### config.mk
export PLATFORM = ihp-sg13g2
export DESIGN_NAME = overflow_report_unit
export DESIGN_NICKNAME = d
export VERILOG_FILES = /design/src/rtl/dlk_pkg.sv /design/src/rtl/dlk_event_fifo.sv /design/src/rtl/overflow_report_unit.sv
export SDC_FILE = /design/constraint.sdc
export NUM_CORES = 1
export LEC_CHECK = 0
export ABC_CLOCK_PERIOD_IN_PS = 1700
export BUFFER_PORTS_ARGS = -buffer_cell sg13g2_buf_2
export CAP_MARGIN = 5
export CORE_MARGIN = 20
export CORE_UTILIZATION = 58
export DETAILED_ROUTE_END_ITERATION = 7
export PLACE_DENSITY = 0.82
export SYNTH_ARGS = -nofsm -noshare
export SYNTH_HDL_FRONTEND = slang
export SYNTH_SLANG_ARGS = --single-unit
export TNS_END_PERCENT = 1
### constraint.sdc
create_clock -name clk_i -period 1.7 [get_ports clk_i]
set_clock_uncertainty 0.2 [all_clocks]
set_input_delay 0.17 -clock clk_i [delete_from_list [all_inputs] [get_ports clk_i]]
set_output_delay 0.17 -clock clk_i [all_outputs]
set_load 0.05 [all_outputs]
### src/rtl/dlk_pkg.sv
// Shared types for the overflow report unit: FSM states,
// the queued event record and default sizing.
package dlk_pkg;

  localparam int unsigned XLEN      = 32;
  localparam int unsigned DEF_DEPTH = 4;
  localparam int unsigned DEF_CNT_W = 16;

  typedef enum logic [1:0] {
    ST_IDLE,
    ST_REPORT,
    ST_GAP
  } state_e;

  typedef struct packed {
    logic [XLEN-1:0] addr;
    logic [XLEN-1:0] pc;
  } event_t;

endpackage

### src/rtl/dlk_event_fifo.sv
// Power-of-two event FIFO; pointers carry an extra wrap
// bit so full and empty are told apart without a counter.
module dlk_event_fifo
  import dlk_pkg::*;
#(
  parameter int unsigned DEPTH = DEF_DEPTH
) (
  input  logic   clk_i,
  input  logic   rst_ni,
  input  logic   flush_i,
  input  logic   push_i,
  input  event_t data_i,
  input  logic   pop_i,
  output logic   full_o,
  output logic   empty_o,
  output event_t head_o
);

  localparam int unsigned AW = $clog2(DEPTH);
  localparam int unsigned PW = AW + 1;

  logic [PW-1:0] wptr_q, wptr_d;
  logic [PW-1:0] rptr_q, rptr_d;
  event_t        mem_q [DEPTH];

  assign empty_o = (wptr_q == rptr_q);
  assign full_o  = (wptr_q[AW] != rptr_q[AW]) &&
                   (wptr_q[AW-1:0] == rptr_q[AW-1:0]);
  assign head_o  = mem_q[rptr_q[AW-1:0]];

  always_comb begin
    wptr_d = wptr_q + {{AW{1'b0}}, push_i};
    rptr_d = rptr_q + {{AW{1'b0}}, pop_i};
    if (flush_i) begin
      wptr_d = '0;
      rptr_d = '0;
    end
  end

  always_ff @(posedge clk_i or negedge rst_ni) begin
    if (!rst_ni) begin
      wptr_q <= '0;
      rptr_q <= '0;
    end else begin
      wptr_q <= wptr_d;
      rptr_q <= rptr_d;
    end
  end

  // Payload needs no reset: it is only visible through a valid pointer.
  always_ff @(posedge clk_i) begin
    if (push_i && !flush_i) begin
      mem_q[wptr_q[AW-1:0]] <= data_i;
    end
  end

endmodule

### src/rtl/overflow_report_unit.sv
// Queues bounds-overflow events and reports them one at a
// time to commit, with a violation counter and overrun flag.
module overflow_report_unit
  import dlk_pkg::*;
#(
  parameter int unsigned DEPTH = DEF_DEPTH,
  parameter int unsigned CNT_W = DEF_CNT_W
) (
  input  logic             clk_i,
  input  logic             rst_ni,
  input  logic             clear_i,
  input  logic             chk_valid_i,
  input  logic [31:0]      chk_addr_i,
  input  logic [31:0]      chk_pc_i,
  input  logic             overflow_i,
  output logic             exc_valid_o,
  output logic [31:0]      exc_addr_o,
  output logic [31:0]      exc_pc_o,
  input  logic             exc_ack_i,
  output logic [CNT_W-1:0] viol_cnt_o,
  output logic             overrun_o
);

  state_e           state_q, state_d;
  logic [CNT_W-1:0] cnt_q, cnt_d;
  logic             ovr_q, ovr_d;

  logic   evt, push, pop, drop;
  logic   full, empty;
  event_t evt_data, head;

  assign evt      = chk_valid_i & overflow_i;
  assign evt_data = {chk_addr_i, chk_pc_i};
  assign pop      = (state_q == ST_REPORT) & exc_ack_i & ~clear_i;
  // A full queue still takes the event when the head leaves this cycle.
  assign push     = evt & (~full | pop) & ~clear_i;
  assign drop     = evt & full & ~pop;

  dlk_event_fifo #(
    .DEPTH (DEPTH)
  ) u_fifo (
    .clk_i   (clk_i),
    .rst_ni  (rst_ni),
    .flush_i (clear_i),
    .push_i  (push),
    .data_i  (evt_data),
    .pop_i   (pop),
    .full_o  (full),
    .empty_o (empty),
    .head_o  (head)
  );

  always_comb begin
    state_d = state_q;
    unique case (state_q)
      ST_IDLE:   if (!empty) state_d = ST_REPORT;
      ST_REPORT: if (exc_ack_i) state_d = ST_GAP;
      ST_GAP:    state_d = ST_IDLE;
      default:   state_d = ST_IDLE;
    endcase
    if (clear_i) state_d = ST_IDLE;
  end

  always_comb begin
    cnt_d = cnt_q;
    ovr_d = ovr_q | drop;
    if (evt && cnt_q != '1) cnt_d = cnt_q + CNT_W'(1);
    if (clear_i) begin
      cnt_d = '0;
      ovr_d = 1'b0;
    end
  end

  always_ff @(posedge clk_i or negedge rst_ni) begin
    if (!rst_ni) begin
      state_q <= ST_IDLE;
      cnt_q   <= '0;
      ovr_q   <= 1'b0;
    end else begin
      state_q <= state_d;
      cnt_q   <= cnt_d;
      ovr_q   <= ovr_d;
    end
  end

  assign exc_valid_o = (state_q == ST_REPORT);
  assign exc_addr_o  = exc_valid_o ? head.addr : '0;
  assign exc_pc_o    = exc_valid_o ? head.pc : '0;
  assign viol_cnt_o  = cnt_q;
  assign overrun_o   = ovr_q;

endmodule

**Word-level counts from Yosys, hierarchy flattened**

Memories as Yosys holds them, arrays and structs flattened.
Cells that the tools add are included.

- Register bits: 25
- Latch bits: 0
- RAM bits: 256
- Memory bits (read-only): 0
- Input bits: 70
- Output and inout bits: 82
- Word-level logic and storage cells: 48
- Memories kept: 1

Memory list:

| name | depth | bits a word | read ports | clocked after Yosys merged registers in | wr ports | RTL line | text |
|---|---|---|---|---|---|---|---|
| u_fifo.mem_q | 4 | 64 | 1 | 0 | 1 | dlk_event_fifo.sv:24 | `event_t mem_q [DEPTH];` |

- Add/subtract/negate cells: 3
- Multiply operators: 0
- Divide/modulo/power cells: 0
- Magnitude comparators: 0
- Equal/unequal tests: 7
- Shift-type cells: 0
- Muxes and demuxes: 13
- Bitwise logic cells: 12
- Reductions and logical operators: 7

Operators by type and width:

| cell | count |
|---|---|
| 32-bit 2-to-1 mux | 2 |
| 16-bit 2-to-1 mux | 2 |
| 16-bit by 1-bit adder with 16-bit output, second input constant | 1 |
| 16-bit inequality test, second input constant | 1 |
| 1-bit bitwise AND | 7 |
| 3-bit by 1-bit adder with 3-bit output | 2 |
| 2-bit 2-to-1 mux | 3 |
| 3-bit 2-to-1 mux | 2 |
| 2-bit case mux with 2 select lines | 1 |
| 3-bit equality test | 1 |
| 1-bit logical AND | 3 |
| 1-bit 2-to-1 mux | 3 |
| 3-bit by 2-bit inequality test with 1-bit output, second input constant | 1 |
| 3-bit inequality test, second input constant | 1 |
| 1-bit inverter | 3 |
| 2-bit by 1-bit equality test with 1-bit output, second input constant | 1 |
| 2-bit equality test | 1 |
| 2-bit zero test | 1 |
| 1-bit OR | 2 |
| 2-bit AND reduction | 1 |
| 2-bit nonzero test | 1 |
| 1-bit zero test | 1 |
| 1-bit inequality test | 1 |

**Logic depth before layout (Yosys ltp)**

Gate-level depths: netlist of the first run.

- Depth in word-level cells: 9
- Mapped depth: 9
- Depth with buffers taken out: 5

**Modules after synthesis**

From an unflattened synthesis of the first run, not the netlist that was laid out.

- Cells, all modules: 828
- Area total of the unflattened synthesis: 23,585.4 um2

Modules (own cells, without submodules):

| module | times used | cells an instance | area each (um2) | sequential area each (um2) |
|---|---|---|---|---|
| dlk_event_fifo | 1 | 658 | 21,188.6 | 12,835.1 |
| overflow_report_unit | 1 | 170 | 2,396.8 | 930.8 |

**Worst setup path before layout of the first run**

No wires, ideal clock.

- Kind: register to output
- Start point: register u_fifo.rptr_q[0]
- End point: output exc_pc_o[10]
- Arrival time: 1.139 ns
- Required time: 1.330 ns
- Slack: 0.191 ns
- Stages on the path, launching flop included: 6
- Path buffers: 3
- Path through: dfrbpq_1 > buf_4 > buf_2 > buf_2 > mux4_1 > and2_1

- Word-level cells in the longest chain between the ends: 2

Ends and longest elaborated chain:

| element | RTL line | text |
|---|---|---|
| start: declaration | dlk_event_fifo.sv:23 | `logic [PW-1:0] rptr_q, rptr_d;` |
| start signal: assignment | dlk_event_fifo.sv:46 | `rptr_q <= rptr_d;` |
| memory read 4 x 64 bit | n/a |  |
| 32-bit 2-to-1 mux | overflow_report_unit.sv:88 | `assign exc_pc_o = exc_valid_o ? head.pc : '0;` |
| end: declaration | overflow_report_unit.sv:18 | `output logic [31:0] exc_pc_o,` |

No other way between the ends.

**Worst setup path in the final report of the first run**

- Start point: input clear_i
- End point: memory u_fifo.mem_q[1][53] in the netlist's numbering

- Word-level cells in the longest chain between the ends: 8
- Elaborated cells between the ends (all ways): 9
- Classes of those cells: 2 x mux; 5 x bitwise; 2 x reduce/logical

Ends and longest elaborated chain:

| element | RTL line | text |
|---|---|---|
| start: declaration | overflow_report_unit.sv:11 | `input logic clear_i,` |
| 1-bit inverter | overflow_report_unit.sv:34, overflow_report_unit.sv:36 |  |
| 1-bit bitwise AND | overflow_report_unit.sv:34 | `assign pop = (state_q == ST_REPORT) & exc_ack_i & ~clear_i;` |
| 1-bit OR | overflow_report_unit.sv:36 | `assign push = evt & (~full \| pop) & ~clear_i;` |
| 1-bit bitwise AND (2 in a row) | overflow_report_unit.sv:36 |  |
| 1-bit logical AND (*) | dlk_event_fifo.sv:52 | `if (push_i && !flush_i) begin` |
| 1-bit 2-to-1 mux (*) | dlk_event_fifo.sv:52 |  |
| 1-bit 2-to-1 mux (implied by the code) (*) | dlk_event_fifo.sv:53 | `mem_q[wptr_q[AW-1:0]] <= data_i;` |
| end: declaration | dlk_event_fifo.sv:24 |  |

Every way passes the cells marked *; elsewhere a longest branch is shown, timed or not.

==> out/metrics.csv, run 1 <==
metric,value,unit
status,"complete, no violations",
ys_types,30,
synth_area_leaders,"dfrbpq_1 (57%), mux2_1 (19%), mux4_1 (10%), buf_16 (4.5%), and2_1 (2.5%)",
arrival,1.66,ns
cts_htree_levels,3,
nWellTaps,0,
cp-end-kind,flip-flop,
metal4_usage,0,%
setup_viol,0,
drt_iter0_drc,346,
tightest_slew,0.326,ns
routed_wl,41800,µm
drv_slew,0,
row_count,53,
grt_max_degree,9,
firstDrtPassIters,4,
intPower,15.6,mW
synth.largest_area_cell,dfrbpq_1,
p_sw,3.25,mW
io_buffers,151,
ys_warn_count,1,
fill_cells,1514,
p_sw_share,17.2,%
leakage,918,nW
seq_area_frac_synth,57.2,%
grtUsagemetal2,24.0,%
initial_utilization,59.1,%
tns,0,ns
cts_buffer_depth,3,
place.gp.congestion,0.515,
final_util,74.7,%
max_freq,597,MHz
wl_per_cell,29.9,µm
cts_tree,built,
layout_commonest_cell,dfrbpq_1,
clkPwrFrac,30.9,%
yosys.area.top_type_share,57.2,%
seqPwrFrac,57.6,%
synth_ff_type,dfrbpq_1,
clk_pin_slew_worst_paths,0.03,ns
avgViaCountPerCell,5.64,
cp_num_buf_inv,4,
seq_area,13800,µm²
slew_headroom,87.0,%
antenna_found_initial,0,
grt_setup_unrepaired,true,
dr_total_vias,7875,
hold_viol,0,
drtAntennaViolNets,0,
multiInputGateArea,8750,µm²
critPathSlowestCell,dlygate4sd3_1,
required,1.68,ns
numCtsBuffers,45,
num_io_pins,152,
netlist_instances,838,
die_x,244,µm
ys_ff_latch,281,
cpPeakStageDelay,0.40,ns
path_class,in -> reg,
drv_cap,0,
grt_pass1_vias,8778,
busiest_layer,Metal2,
cp_cell_sequence,buf_2 -> dlygate4sd3_1 -> nand2b_1 -> o21ai_1 -> o21ai_1 -> buf_2 -> buf_4 -> mux2_1,
final_layout_size_suffix_gt1_share,20.5,%
clkLatencyLatePin,0.30,ns
ir_worst_vdd,0.00804,V
die_y,244,µm
syn_area,24000,µm²
min_path_type,in -> reg,
p_per_area,621,nW/µm²
grt_usage,9.21,%
mostFrequentLayoutCells,"dfrbpq_1 (280), tiehi (256), mux2_1 (248)",
root_buffer,buf_8,
die_area,59400,µm²
core,40700,µm²
n_antenna_cell,0,
path_max_fanout,8,
hpwl,30700,µm
metal3_usage,13.9,%
grt_pass1_wl,63600,µm
critical-path-top-delay-family,buffers and inverters,
final_nets,1463,
fin_crit,1.67,ns
period_share,98.5,%
avgSynthCellArea,28.7,µm²
cts_sinks,281,
comb_power_share,11.5,%
drc_errors,0,
crit_path_start_kind,input pin,
drv_fanout,0,
grt.overflow.total,0,
areaGrowthSynthToFinish,26.3,%
## worst reg2reg max path, stage by stage (launching register included)
cell      delay (ns)
dfrbpq_1        0.21
xor2_1          0.13
a21o_1          0.18
o21ai_1         0.20
buf_2           0.22
buf_4           0.18
mux2_1          0.18
## final cells by class
cell class              count  share of cell area [%]
clock buffers              50                    6.82
multi-input cells         484                    28.8
repair buffers            319                    12.8
flip-flops and latches    281                    45.3
tie cells                 256                    6.12
inverters                   6                   0.125
clock inverters             1                  0.0179
## through the flow
| step | worst slack [ns] | instances | cell area, µm² | hold slack (ns) | power (mW) |
|---|---|---|---|---|---|
| 2_1_floorplan | 0.191 | 1093 | 25900 | 0.0361 | 12.3 |
| 3_3_place_gp | 0.127 | 1276 | 26700 | 0.0498 | 12.8 |
| 3_5_place_dp | 0.0513 | 1276 | 26700 | 0.0599 | 12.9 |
| 4_1_cts | -0.0391 | 1396 | 30100 | 0.00557 | 18.9 |
| 5_1_grt | -0.0497 | 1397 | 30400 | 0.0238 | 19.4 |
| 6_report | 0.0255 | 1397 | 30400 | 0.0248 | 18.9 |
## path summary, 6_finish.rpt
check,startpoint,to,slack (ns),cells past startpoint
worst max-delay path,clear_i,u_fifo.mem_q[1][53],0.03,8
worst min-delay path,clear_i,u_fifo.rptr_q[1],0.02,5
worst max register to register,u_fifo.wptr_q[1],u_fifo.mem_q[1][53],0.08,6
worst min register to register,state_q[1],state_q[0],0.06,1
max in group asynchronous,rst_ni,state_q[1],0.72,3
min in group asynchronous,rst_ni,overrun_o,0.26,2
## layer usage
| layer | up-vias | wire [µm] | share of wire, % |
|---|---|---|---|
| Metal5 | - | 0 | 0 |
| Metal1 | 4217 | - | - |
| Metal2 | 3597 | 24300 | 58 |
| Metal4 | 0 | 291 | 0.70 |
| Metal3 | 61 | 17200 | 41 |
## registers in the layout, summed over array words and instances (netlist names)
name	cells
state_q	2
u_fifo.wptr_q	3
u_fifo.mem_q	256
overrun_o	1
viol_cnt_o	16
u_fifo.rptr_q	3
## synthesized netlist by cell type, drive strengths merged, types with 3 or more instances
master / number
nand3: 6
nand2: 5
o21ai: 6
and2: 65
a21oi: 18
nand2b: 3
mux2: 258
nor2: 9
xor2: 9
dfrbpq: 281
nor3: 7
mux4: 64
nand4: 8
buf: 66
nor4: 8
inv: 6
xnor2: 8
## repair_timing
action                                  CTS  global route
endpoints found under the hold margin   263             0
setup buffers                             0             1
endpoints found under the setup margin   65           229
gates resized for setup                  47            50
pin swaps                                 0             2
hold buffers                             69             0
## power by group through the flow
stage	clock network, mW	logic, mW	registers, mW
after floorplan	0	1.57	10.8
after global placement	0	1.94	10.9
after detailed placement	0	1.98	10.9
after CTS	5.86	2.14	10.9
after global routing	6.09	2.33	10.9
final	5.83	2.17	10.9
## cells by family after synthesis
logic type,Yosys count,synth area share (%)
other,1,0.0302
flip-flops,281,57.2
AO/OA/AOI/OAI,27,1.07
AND/OR/NAND/NOR,118,4.57
buffers and inverters,72,6.38
multiplexers,322,29.7
XOR/XNOR,17,1.03
No activity file was read; power rests on OpenSTA's default activity.
==> run 2: changes to the inputs <==
CORE_ASPECT_RATIO = 1.5   (was unset)
CTS_CLUSTER_DIAMETER = 80   (was unset)
==> out/metrics.csv, run 2 (same netlist as run 1, synthesis figures left out) <==
metric,value,unit,change
arrival,1.26,ns,-0.40 ns
die_area,59700,µm²,+0.57%
setup_viol,0,,unchanged
grt_pass1_vias,8803,,+0.28%
crit_path_frequent_cell,buf_2,,
multiInputGateArea,8740,µm²,-0.10%
final_area,30200,µm²,-0.45%
rrSetupSlack,0.13,ns,+0.05 ns
leakage,939,nW,+2.3%
initial_utilization,58.9,%,-0.19 points
drv_fanout,0,,unchanged
slew_headroom,87.4,%,+0.39 points
grt_max_degree,9,,unchanged
antenna_found_initial,0,,unchanged
p_sw_share,17.2,%,-0.040 points
seqPwrFrac,57.7,%,about the same
placedCellCount,1277,,+0.078%
ir_worst_vdd,0.00986,V,+23%
worst_r2r_endpoint,u_fifo.mem_q[3][39],,
die_x,206,µm,-15%
routed_wl,41800,µm,about the same
clk_pin_slew_worst_paths,0.03,ns,about the same
p_per_area,623,nW/µm²,+0.31%
fill_cells,1506,,-0.53%
cpPeakStageDelay,0.22,ns,-0.18 ns
crit_path_start_kind,flip-flop,,
clkPwrFrac,31.0,%,about the same
cts_htree_levels,3,,unchanged
seq_area,13800,µm²,unchanged
cp_num_buf_inv,3,,-1
drc_errors,0,,unchanged
tns,0,ns,unchanged
mostFrequentLayoutCells,"dfrbpq_1 (280), tiehi (256), mux2_1 (248)",,
path_class,reg -> out,,
p_sw,3.24,mW,-0.38%
min_path_type,reg -> reg,,
hold_path.startpoint,state_q[1],,
n_antenna_cell,0,,unchanged
min_to,state_q[0],,
dr_total_vias,7944,,+0.88%
areaGrowthSynthToFinish,25.7,%,
worst_r2r_startpoint,u_fifo.rptr_q[0],,
wl_per_cell,29.9,µm,-0.25%
num_io_pins,152,,unchanged
path_max_fanout,8,,unchanged
clkLatencyLatePin,0.31,ns,about the same
cts_sinks,281,,unchanged
largest_register_ffs,256,,unchanged
status,"complete, no violations",,
cp-end-kind,output pin,,
place.gp.congestion,0.507,,-1.6%
rr_worst_depth,7,,+1
critical-path-top-delay-family,buffers and inverters,,
final_layout_size_suffix_gt1_share,20.3,%,-0.19 points
layout_commonest_cell,dfrbpq_1,,
p_total,18.8,mW,-0.15%
firstDrtPassIters,5,,+1
critPathSlowestCell,dfrbpq_1,,
final_nets,1466,,+0.21%
hold_viol,0,,unchanged
grt.overflow.total,0,,unchanged
grt_pass1_wl,63200,µm,-0.62%
drt_iter0_drc,362,,+4.6%
tightest_slew,0.317,ns,-0.00969 ns
drv_cap,0,,unchanged
whs_path_depth,1,,-4
avgViaCountPerCell,5.67,,+0.66%
max_freq,612,MHz,+2.5%
drtAntennaViolNets,0,,unchanged
core,40800,µm²,+0.32%
grt_usage,9.12,%,-0.083 points
cts_buffer_depth,3,,unchanged
die_y,289,µm,+19%
cp_cell_sequence,buf_4 -> buf_2 -> mux4_1 -> and2_1 -> buf_2,,
row_count,65,,+23%
required,1.33,ns,-0.35 ns
grt_setup_unrepaired,true,,
drv_slew,0,,unchanged
stdcell_count,1400,,+0.21%
numCtsBuffers,45,,unchanged
comb_power_share,11.4,%,about the same
intPower,15.6,mW,-0.10%
io_buffers,151,,unchanged
hpwl,30400,µm,-0.90%
cts_tree,built,,
placedInstanceArea,26600,µm²,about the same
period_share,96.1,%,-2.4 points
fin_crit,1.63,ns,-0.0409 ns
nWellTaps,0,,unchanged
root_buffer,buf_8,,
## run 2: cell count changes in the layout (fill, tap and decap cells not counted), moves of 2 or more
cell and change:
dlygate4sd3_1 +2, buf_8 -2, nand2b_2 -2, buf_4 -10
buf_1 +3, buf_16 -2, nand2b_1 +2, buf_2 +13
## run 2: repair_timing
item                                    in CTS  in global routing
setup buffers                                0                  2
resized for setup                           39                 40
hold buffers                                70                  0
hold endpoints to repair                   271                  0
endpoints found under the setup margin      63                 95
## run 2: worst max path at each step
stage / from / to / slack, ns / depth (start not counted)
4_1_cts: u_fifo.rptr_q[0] / exc_pc_o[22] / -0.02 / 6
2_1_floorplan: u_fifo.rptr_q[0] / exc_pc_o[10] / 0.19 / 5
3_3_place_gp: u_fifo.rptr_q[0] / u_fifo.mem_q[2][10] / 0.11 / 6
6_report: u_fifo.rptr_q[1] / exc_addr_o[30] / 0.07 / 5
3_5_place_dp: u_fifo.rptr_q[0] / u_fifo.mem_q[2][2] / 0.08 / 6
5_1_grt: u_fifo.rptr_q[0] / exc_addr_o[6] / -0.03 / 5
## run 2: through the flow
stage | hold slack [ns] | util [%] | worst slack [ns]
2_1_floorplan | 0.0361 | - | 0.191
3_3_place_gp | 0.0448 | 65.3 | 0.115
3_5_place_dp | 0.0598 | 65.3 | 0.0834
4_1_cts | 0.0661 | 73.6 | -0.0227
5_1_grt | 0.101 | 74.1 | -0.0252
6_report | 0.0802 | 74.1 | 0.0664
## run 2: area by class of cell
cell class | instances | share of cell area (%)
sequential | 281 | 45.5
multi-input combinational | 484 | 28.9
timing repair buffer | 322 | 12.4
clock buffer | 50 | 6.85
tie | 256 | 6.14
inverter | 6 | 0.114
clock inverter | 1 | 0.0180
## run 2: power by group through the flow
| stage | Combinational [mW] | Clock [mW] | Sequential, mW |
|---|---|---|---|
| 6_report | 2.14 | 5.83 | 10.9 |
| 5_1_grt | 2.29 | 6.11 | 10.9 |
| 4_1_cts | 2.10 | 5.88 | 10.9 |
| 3_5_place_dp | 1.96 | 0 | 10.9 |
| 3_3_place_gp | 1.92 | 0 | 10.9 |
| 2_1_floorplan | 1.57 | 0 | 10.8 |
## run 2: metal layers
metal | global-route usage [%] | part of all wire, % | routed length (µm)
Metal5 | 0 | 0.0096 | 4
Metal4 | 0 | 1.0 | 433
Metal3 | 13.4 | 40 | 16900
Metal2 | 24.3 | 58 | 24400
==> run 3: changes to the inputs <==
CORE_MARGIN = unset   (was 20)
==> out/metrics.csv, run 3 (same netlist as run 1, synthesis figures left out) <==
metric,value,unit,change
root_buffer,buf_8,,
areaGrowthSynthToFinish,25.5,%,
leakage,927,nW,-1.2%
path_max_fanout,8,,unchanged
wl_per_cell,28.7,µm,-4.0%
firstDrtPassIters,4,,-1
setup_viol,0,,unchanged
core,40700,µm²,-0.29%
p_total,18.8,mW,about the same
cts_tree,built,,
rrSetupSlack,0.07,ns,-0.06 ns
worst_r2r_startpoint,u_fifo.rptr_q[0],,
rr_worst_depth,8,,+1
layout_commonest_cell,dfrbpq_1,,
drv_fanout,0,,unchanged
finalWorstSetupSlack,0.0156,ns,-0.0507 ns
required,1.33,ns,about the same
grt_usage,9.34,%,+0.22 points
place.gp.congestion,0.507,,+0.14%
whs_path_depth,1,,unchanged
largest_register_ffs,256,,unchanged
io_buffers,151,,unchanged
n_antenna_cell,0,,unchanged
die_y,284,µm,-1.7%
p_per_area,623,nW/µm²,about the same
dr_total_vias,7877,,-0.84%
drt_iter0_drc,318,,-12%
critPathLaunch,u_fifo.rptr_q[1],,
cts_sinks,281,,unchanged
grt_max_degree,9,,unchanged
cts_buffer_depth,3,,unchanged
mostFrequentLayoutCells,"dfrbpq_1 (280), tiehi (256), mux2_1 (248)",,
clk_pin_slew_worst_paths,0.02,ns,about the same
slew_headroom,87.2,%,-0.15 points
grt_pass1_wl,62300,µm,-1.5%
arrival,1.31,ns,+0.05 ns
nWellTaps,0,,unchanged
antenna_found_initial,0,,unchanged
seq_area,13800,µm²,unchanged
cts_htree_levels,3,,unchanged
drc_errors,0,,unchanged
preCtsSetupSlack,0.0541,ns,-0.0294 ns
placedInstanceArea,26700,µm²,+0.18%
cp-end-kind,output pin,,
multiInputGateArea,8740,µm²,about the same
path_class,reg -> out,,
final_layout_size_suffix_gt1_share,19.7,%,-0.56 points
numCtsBuffers,45,,unchanged
period_share,99.1,%,+3.0 points
avgViaCountPerCell,5.61,,-1.1%
grt_setup_unrepaired,true,,
initial_utilization,59.1,%,+0.17 points
min_to,state_q[0],,
row_count,65,,unchanged
hold_ws,0.0556,ns,-0.0246 ns
drv_slew,0,,unchanged
tightest_slew,0.320,ns,+0.00373 ns
crit_path_start_kind,flip-flop,,
status,"complete, no violations",,
drv_cap,0,,unchanged
hpwl,29800,µm,-2.2%
final_area,30200,µm²,-0.15%
ir_worst_vdd,0.0109,V,+11%
min_path_type,reg -> reg,,
drtAntennaViolNets,0,,unchanged
max_freq,594,MHz,-3.0%
grt.overflow.total,0,,unchanged
num_io_pins,152,,unchanged
clkLatencyLatePin,0.30,ns,about the same
fill_cells,1514,,+0.53%
worst_r2r_endpoint,u_fifo.mem_q[2][18],,
hold_path.startpoint,state_q[1],,
hold_viol,0,,unchanged
final_nets,1470,,+0.27%
die_area,57200,µm²,-4.1%
routed_wl,40300,µm,-3.7%
fin_crit,1.68,ns,+0.0507 ns
grt_pass1_vias,8710,,-1.1%
die_x,201,µm,-2.4%
-- run 3: cell count changes in the layout (fill, tap and decap cells not counted), sizes merged --
cell  before  now
buf      302  306
-- run 3: metal layers --
metal	global-route usage [%]	up-vias	wire length, µm
Metal1	-	4233	-
Metal2	24.7	3590	23800
Metal3	13.6	54	16200
Metal4	0	0	196
Metal5	0	-	0
-- run 3: how the worst max path moves through the flow --
| stage | to | slack, ns | depth (start not counted) |
|---|---|---|---|
| 5_1_grt | exc_pc_o[3] | -0.05 | 5 |
| 2_1_floorplan | exc_pc_o[10] | 0.19 | 5 |
| 3_5_place_dp | u_fifo.mem_q[0][26] | 0.05 | 6 |
| 4_1_cts | exc_pc_o[25] | -0.07 | 5 |
| 6_report | exc_pc_o[3] | 0.02 | 5 |
| 3_3_place_gp | u_fifo.mem_q[2][38] | 0.08 | 6 |
-- run 3: cell type report --
cell class / instances / area share [%]
Multi-Input combinational cell: 484 / 29.0
Inverter: 6 / 0.108
Tie cell: 256 / 6.15
Timing Repair Buffer: 326 / 12.3
Clock inverter: 1 / 0.0180
Sequential cell: 281 / 45.6
Clock buffer: 50 / 6.86
-- run 3: what timing repair did --
item / in CTS / in global routing
pin swaps: 0 / 1
endpoints found under the setup margin: 63 / 164
endpoints found under the hold margin: 268 / 0
setup buffers: 0 / 1
gates resized for setup: 26 / 36
hold buffers: 70 / 0
-- run 3: where the power goes --
part	internal [mW]	total, mW	switching [mW]
combinational	1.24	2.13	0.886
sequential	10.5	10.9	0.408
clock	3.88	5.83	1.95
-- run 3: through the flow --
step | util (%) | instances | setup TNS [ns]
after floorplan | - | 1093 | 0
after global placement | 65.6 | 1282 | 0
after detailed placement | 65.6 | 1282 | 0
after CTS | 73.8 | 1403 | -1.26
after global routing | 74.2 | 1404 | -0.772
final | 74.2 | 1404 | 0
-- run 3: critical path, cell delays in order (launching register included) --
cell and delay (ns):
dfrbpq_1 0.23, buf_2 0.18, buf_4 0.17, mux4_1 0.19, and2_1 0.10, buf_2 0.13
